[config.mk]
export PLATFORM = ihp-sg13g2
export DESIGN_NAME = rob
export DESIGN_NICKNAME = d
export VERILOG_FILES = /design/src/rtl/rob_pkg.sv /design/src/rtl/rob_ptr.sv /design/src/rtl/rob.sv
export SDC_FILE = /design/constraint.sdc
export NUM_CORES = 2
export LEC_CHECK = 0
export BUFFER_PORTS_ARGS = -buffer_cell sg13g2_buf_2
export CAP_MARGIN = 20
export CORE_UTILIZATION = 50
export CTS_BUF_LIST = sg13g2_buf_16
export DETAILED_ROUTE_END_ITERATION = 16
export GPL_TIMING_DRIVEN = 0
export PLACE_DENSITY = 0.71
export SLEW_MARGIN = 20
export SYNTH_ARGS = -nofsm -noshare
export SYNTH_HDL_FRONTEND = slang
export SYNTH_HIERARCHICAL = 1
export SYNTH_SLANG_ARGS = --single-unit
[constraint.sdc]
create_clock -name clk -period 1.8 [get_ports clk]
set_input_delay 0 -clock clk [delete_from_list [all_inputs] [get_ports clk]]
set_output_delay 0 -clock clk [all_outputs]
set_load 0.01 [all_outputs]
[src/rtl/rob_pkg.sv]
// Shared reorder-buffer sizes and the per-entry record layout.
package rob_pkg;

  localparam int unsigned ROB_DEPTH  = 16;
  localparam int unsigned ROB_IDX_W  = $clog2(ROB_DEPTH);
  localparam int unsigned PREG_WIDTH = 6;
  localparam int unsigned AREG_WIDTH = 5;
  localparam int unsigned ROB_DATA_W = 32;
  localparam int unsigned ROB_PC_W   = 12;
  localparam int unsigned ROB_TAG_W  = 6;

  typedef struct packed {
    logic                  busy;
    logic                  done;
    logic                  rd_we;
    logic [AREG_WIDTH-1:0] areg;
    logic [PREG_WIDTH-1:0] preg;
    logic [PREG_WIDTH-1:0] old_preg;
    logic [ROB_PC_W-1:0]   pc;
    logic [ROB_DATA_W-1:0] data;
  } rob_entry_t;

endpackage

[src/rtl/rob_ptr.sv]
// Modulo-Depth wrap pointer with increment enable and synchronous active-low clear.
module rob_ptr #(
  parameter int unsigned Depth = 16
) (
  input  logic                     clk_i,
  input  logic                     clr_ni,
  input  logic                     inc_i,
  output logic [$clog2(Depth)-1:0] ptr_o
);

  localparam int unsigned W = $clog2(Depth);

  logic [W-1:0] ptr_q, ptr_d;

  always_comb begin
    ptr_d = ptr_q;
    if (inc_i) begin
      ptr_d = (ptr_q == W'(Depth - 1)) ? '0 : ptr_q + W'(1);
    end
  end

  always_ff @(posedge clk_i) begin
    if (!clr_ni) begin
      ptr_q <= '0;
    end else begin
      ptr_q <= ptr_d;
    end
  end

  assign ptr_o = ptr_q;

endmodule

[src/rtl/rob.sv]
// Reorder buffer: in-order allocate, out-of-order completion on two ports, in-order retire.
// Optional flush port enabled by defining ROB_FLUSH_EN.
module rob #(
  parameter int unsigned DEPTH      = 16,
  parameter int unsigned PREG_WIDTH = 6,
  parameter int unsigned AREG_WIDTH = 5,
  parameter int unsigned DATA_WIDTH = 32
) (
  input  logic                     clk,
  input  logic                     rst,
`ifdef ROB_FLUSH_EN
  input  logic                     flush,
`endif
  input  logic                     alloc_valid,
  input  logic                     alloc_rd_we,
  input  logic [AREG_WIDTH-1:0]    alloc_areg,
  input  logic [PREG_WIDTH-1:0]    alloc_preg,
  input  logic [PREG_WIDTH-1:0]    alloc_old_preg,
  input  logic [11:0]              alloc_pc,
  output logic                     alloc_ready,
  output logic [5:0]               rob_num,
  input  logic                     cmpl0_valid,
  input  logic [5:0]               cmpl0_tag,
  input  logic [DATA_WIDTH-1:0]    cmpl0_data,
  input  logic                     cmpl1_valid,
  input  logic [5:0]               cmpl1_tag,
  input  logic [DATA_WIDTH-1:0]    cmpl1_data,
  output logic                     retire_valid,
  output logic                     retire_rd_we,
  output logic [AREG_WIDTH-1:0]    retire_areg,
  output logic [PREG_WIDTH-1:0]    retire_preg,
  output logic [DATA_WIDTH-1:0]    retire_data,
  output logic                     free_push,
  output logic [PREG_WIDTH-1:0]    free_reg,
  output logic                     full,
  output logic                     empty,
  output logic [$clog2(DEPTH):0]   count
);

  import rob_pkg::*;

  localparam int unsigned IdxW = $clog2(DEPTH);
  localparam logic [IdxW:0] FullCnt = (IdxW + 1)'(DEPTH);

  logic flush_act;
`ifdef ROB_FLUSH_EN
  assign flush_act = flush;
`else
  assign flush_act = 1'b0;
`endif

  rob_entry_t      entries_q [DEPTH];
  rob_entry_t      entries_d [DEPTH];
  rob_entry_t      head_e;
  logic [IdxW-1:0] head, tail;
  logic [IdxW:0]   count_q, count_d;
  logic            clr_n, do_alloc, do_retire;

  assign clr_n     = rst & ~flush_act;
  assign head_e    = entries_q[head];
  assign full      = (count_q == FullCnt);
  assign empty     = (count_q == '0);
  assign count     = count_q;
  assign do_alloc  = alloc_valid & ~full & clr_n;
  // Gated by reset/flush so a discarded head never reaches the ARF or free list.
  assign do_retire = head_e.busy & head_e.done & clr_n;

  assign alloc_ready  = ~full;
  assign rob_num      = 6'(tail);
  assign retire_valid = do_retire;
  assign retire_rd_we = head_e.rd_we;
  assign retire_areg  = head_e.areg;
  assign retire_preg  = head_e.preg;
  assign retire_data  = head_e.data;
  assign free_push    = do_retire & head_e.rd_we;
  assign free_reg     = head_e.old_preg;

  rob_ptr #(.Depth(DEPTH)) u_head (
    .clk_i  (clk),
    .clr_ni (clr_n),
    .inc_i  (do_retire),
    .ptr_o  (head)
  );

  rob_ptr #(.Depth(DEPTH)) u_tail (
    .clk_i  (clk),
    .clr_ni (clr_n),
    .inc_i  (do_alloc),
    .ptr_o  (tail)
  );

  // cmpl1 is applied after cmpl0 so it wins a same-tag collision.
  always_comb begin
    entries_d = entries_q;
    for (int unsigned i = 0; i < DEPTH; i++) begin
      if (cmpl0_valid && cmpl0_tag == 6'(i) && entries_q[i].busy) begin
        entries_d[i].done = 1'b1;
        entries_d[i].data = cmpl0_data;
      end
      if (cmpl1_valid && cmpl1_tag == 6'(i) && entries_q[i].busy) begin
        entries_d[i].done = 1'b1;
        entries_d[i].data = cmpl1_data;
      end
    end
    if (do_retire) begin
      entries_d[head] = '0;
    end
    if (do_alloc) begin
      entries_d[tail].busy     = 1'b1;
      entries_d[tail].done     = 1'b0;
      entries_d[tail].rd_we    = alloc_rd_we;
      entries_d[tail].areg     = alloc_areg;
      entries_d[tail].preg     = alloc_preg;
      entries_d[tail].old_preg = alloc_old_preg;
      entries_d[tail].pc       = alloc_pc;
      entries_d[tail].data     = '0;
    end
  end

  always_comb begin
    count_d = count_q + (IdxW + 1)'(do_alloc) - (IdxW + 1)'(do_retire);
  end

  always_ff @(posedge clk) begin
    if (!clr_n) begin
      for (int unsigned i = 0; i < DEPTH; i++) begin
        entries_q[i] <= '0;
      end
      count_q <= '0;
    end else begin
      for (int unsigned i = 0; i < DEPTH; i++) begin
        entries_q[i] <= entries_d[i];
      end
      count_q <= count_d;
    end
  end

endmodule

==> impl_metrics.env <==
export IMPL_status="finished, violations left"
export IMPL_violations="fanout limit, setup timing"
export IMPL_drc=0
export IMPL_n_fill_cell=8200
export IMPL_powerDensity_nw_per_um2=398.1
export IMPL_setup_slack_ns=-0.1959
export IMPL_drv_fanout=1
export IMPL_crit_top_cell="buf_1"
export IMPL_crit_type="reg2reg"
export IMPL_max_cap_viol_count=0
export IMPL_grt_antenna_before_repair=2
export IMPL_diodes=0
export IMPL_core_area_sq_um=173400
export IMPL_wl_metal2_mm=124.7
export IMPL_yosysWarnings=5
export IMPL_swShare_pct=16.40
export IMPL_syn_avg_cell_area_sq_um=18.61
export IMPL_ys_flop_type="dfrbpq_1"
export IMPL_seqPwrFrac_pct=58.4
export IMPL_p_sw_mw=7.162
export IMPL_post_layout_nonfiller_instances=6347
export IMPL_die_h_um=452.8
export IMPL_start_util_pct=50.33
export IMPL_crit_chain="buf_16 -> buf_16 -> nor2_2 -> buf_1 -> a221oi_1 -> a22oi_1 -> buf_2 -> buf_1 -> buf_1 -> buf_1 -> buf_1 -> buf_1 -> buf_1 -> buf_1 -> and4_2 -> a221oi_1 -> nor4_2"
export IMPL_nNetsFinal=6453
export IMPL_cp_required_ns=2.02
export IMPL_grt_pass1_wl_mm=379.9
export IMPL_clockBufferDepth=3
export IMPL_num_vias=43190
export IMPL_wire_per_inst_um=44.21
export IMPL_fin_crit_sh_pct=110.9
export IMPL_synthTopCellsByArea="dfrbpq_1 47%, mux4_1 11%, mux2_1 11%"
export IMPL_areaGrowthSynthToFinish_pct=25.64
export IMPL_max_vdd_ir_drop_mv=10.98
export IMPL_firstDrtPassIters=6
export IMPL_ys_seq_elements=845
export IMPL_critPathMaxFanout=6
export IMPL_clock_sinks=845
export IMPL_cts_root_buf="buf_16"
export IMPL_crit_path_start_kind="register"
export IMPL_htreeDepth=4
export IMPL_ys_seq_area_share_pct=47.43
export IMPL_p_comb_share_pct=4.1
export IMPL_p_leak_nw=4811
export IMPL_row_count=110
export IMPL_ant_nets=0
export IMPL_relSlewSlack_pct=79.52
export IMPL_worstRegToRegCells=17
export IMPL_tightest_slew_ns=0.5134
export IMPL_syn_inst=4689
export IMPL_dp_cells=6040
export IMPL_globalRouteTotalUtil_pct=17.11
export IMPL_r2r_start="u_head/ptr_o[0]$_SDFFE_PN0P_"
export IMPL_hpwl_mm=217.6
export IMPL_drv_slew=0
export IMPL_hold_violations=0
export IMPL_hold_class="in2reg"
export IMPL_grt_max_degree=17
export IMPL_synth_cell_area_sq_um=87280
export IMPL_worst_clock_skew_ns=0.01858
export IMPL_drive_gt1_share_pct=13.00
export IMPL_crit_path_start="u_head/ptr_o[0]$_SDFFE_PN0P_"
export IMPL_globalRouteOverflowTotal=0
export IMPL_die_area_sq_um=205000
export IMPL_viasPerCell=6.805
export IMPL_clk_pin_slew_worst_paths_ns=0.03
export IMPL_min_delay_start="alloc_preg[2]"
export IMPL_worst_path_largest_cell_delay_ns=0.23
export IMPL_numCtsBuffers=123
export IMPL_tap_cells=0
export IMPL_end_kind="register"
export IMPL_die_w_um=452.8
export IMPL_gp_congestion=0.5261
export IMPL_synthDistinctLibCells=39
export IMPL_setup_viol=108
export IMPL_layout_min_cycle_time_ns=1.996
export IMPL_io_pins=177
export IMPL_yosysTopAreaCell="dfrbpq_1"
export IMPL_synth_top_area_share_pct=47.43
export IMPL_clock_latency_ns=0.37
export IMPL_holdPathStages=4
export IMPL_worstPathArrival_ns=2.22
export IMPL_dp_worst_setup_slack_ns=-1.116
export IMPL_internal_power_mw=36.49
export IMPL_hold_slack_ns=0.1087
export IMPL_crit_slowest_cell="dfrbpq_2"
export IMPL_portBuffers=94
export IMPL_clock_power_share_pct=37.4
export IMPL_rsz0062_at_grt="true"
export IMPL_grt_pass1_vias=41430
export IMPL_metal3_length_mm=120.6
export IMPL_fmax_ghz=0.5010
export IMPL_drt_wl_total_mm=280.6
export IMPL_dr_wl_metal4_mm=30.58
export IMPL_cts_tree="done"
export IMPL_dr_first_iter_drc_count=3983
==> layer usage <==
layer	global-route usage, %	vias to the layer above	part of all wire (%)
Metal5	0.9423	-	1.7
Metal4	3.573	197	11
Metal2	38.35	20720	44
Metal1	-	19530	-
Metal3	26.81	2738	43
==> critical path, delay by kind of cell (launching register included) <==
family                 cells  cell delay, ns
AND/OR/NAND/NOR            3            0.42
flip-flops                 1            0.23
buffers and inverters     11            0.86
AO/OA/AOI/OAI              3            0.37
==> cell usage in the layout (no fill, tap or decap), types with 2 or more instances in the layout <==
master and count:
buf_4 142, nand2b_1 3, xor2_1 3, mux2_1 517, a21o_1 74, o21ai_1 218, buf_2 275, xnor2_1 6
dfrbpq_1 839, nand2_1 239, nand3b_1 4, nand4_1 30, mux4_1 250, nor3_1 495, a22oi_1 3, and4_1 9
dfrbpq_2 6, inv_1 13, buf_8 150, nor4_2 5, nor3_2 33, nor2_2 7, a221oi_1 4, tielo 2
nor2_1 1129, buf_1 589, nand2_2 6, tiehi 845, nand3_1 78, nor2b_1 8, and2_1 23, buf_16 193
and3_1 35, a21oi_1 18, dlygate4sd3_1 84
==> flip-flops by register name, summed over array words and instances (netlist names) <==
| register | flops |
|---|---|
| entries_q | 832 |
| count | 5 |
| u_head/ptr_o | 4 |
| u_tail/ptr_o | 4 |
==> cells by family after synthesis <==
family	synth area share [%]
flops	47.43
buf+inv	7.375
simple gates	19.71
compound gates	3.644
mux	21.66
other cells	0.03326
xor+xnor	0.1497
==> worst paths after layout <==
check                                                 end  slack [ns]
worst min register to register  entries_q[122]$_SDFF_PN0_        0.28
worst min-delay path            entries_q[628]$_SDFF_PN0_        0.11
worst max-delay path                  count[1]$_SDFF_PN0_       -0.20
worst max register to register        count[1]$_SDFF_PN0_       -0.20
==> power groups by stage <==
stage,registers [mW],logic (mW),clock network [mW]
2_1_floorplan,25.7,0.840,0
3_5_place_dp,25.7,1.46,0
5_1_grt,25.5,1.91,16.9
6_report,25.5,1.81,16.3
4_1_cts,25.5,1.64,16.2
3_3_place_gp,25.7,1.29,0
==> synthesized netlist by cell type, types with 4 or more instances <==
| master | n |
|---|---|
| a21o_1 | 74 |
| a21oi_1 | 19 |
| a221oi_1 | 4 |
| and2_1 | 24 |
| and3_1 | 36 |
| and4_1 | 10 |
| buf_1 | 328 |
| buf_16 | 4 |
| buf_2 | 148 |
| buf_4 | 92 |
| buf_8 | 47 |
| dfrbpq_1 | 845 |
| inv_1 | 13 |
| mux2_1 | 517 |
| mux4_1 | 250 |
| nand2_1 | 241 |
| nand2_2 | 4 |
| nand3_1 | 78 |
| nand3b_1 | 4 |
| nand4_1 | 30 |
| nor2_1 | 1135 |
| nor2b_1 | 9 |
| nor3_1 | 499 |
| nor3_2 | 29 |
| o21ai_1 | 218 |
| xnor2_1 | 6 |
==> per-stage QoR <==
| step | cell area (sq um) | TNS (ns) | utilization [%] | power, mW |
|---|---|---|---|---|
| after floorplan | 93400 | 0 | - | 26.55 |
| after global placement | 94250 | -19.48 | 54.34 | 27.01 |
| after detailed placement | 97260 | -272.07 | 56.08 | 27.18 |
| after CTS | 108700 | -38.35 | 62.67 | 43.31 |
| after global routing | 109700 | -15.83 | 63.23 | 44.29 |
| final | 109700 | -3.785 | 63.23 | 43.66 |
==> area by class of cell <==
cell class	instances	area (sq um)	share of cell area (%)
Buffer	605	7022	6.403
Clock buffer	129	5851	5.336
Clock inverter	1	10.89	0.009927
Inverter	14	88.91	0.08107
Multi-Input combinational cell	3207	39510	36.03
Sequential cell	845	41410	37.76
Tie cell	847	6147	5.606
Timing Repair Buffer	699	9622	8.774
==> what timing repair did <==
item / CTS / global route
setup buffers: 86 / 37
endpoints found under the setup margin: 761 / 724
hold buffers: 81 / 3
pin swaps: 17 / 23
endpoints found under the hold margin: 275 / 5
resized for setup: 523 / 130
No activity file was read; power rests on OpenSTA's default activity.
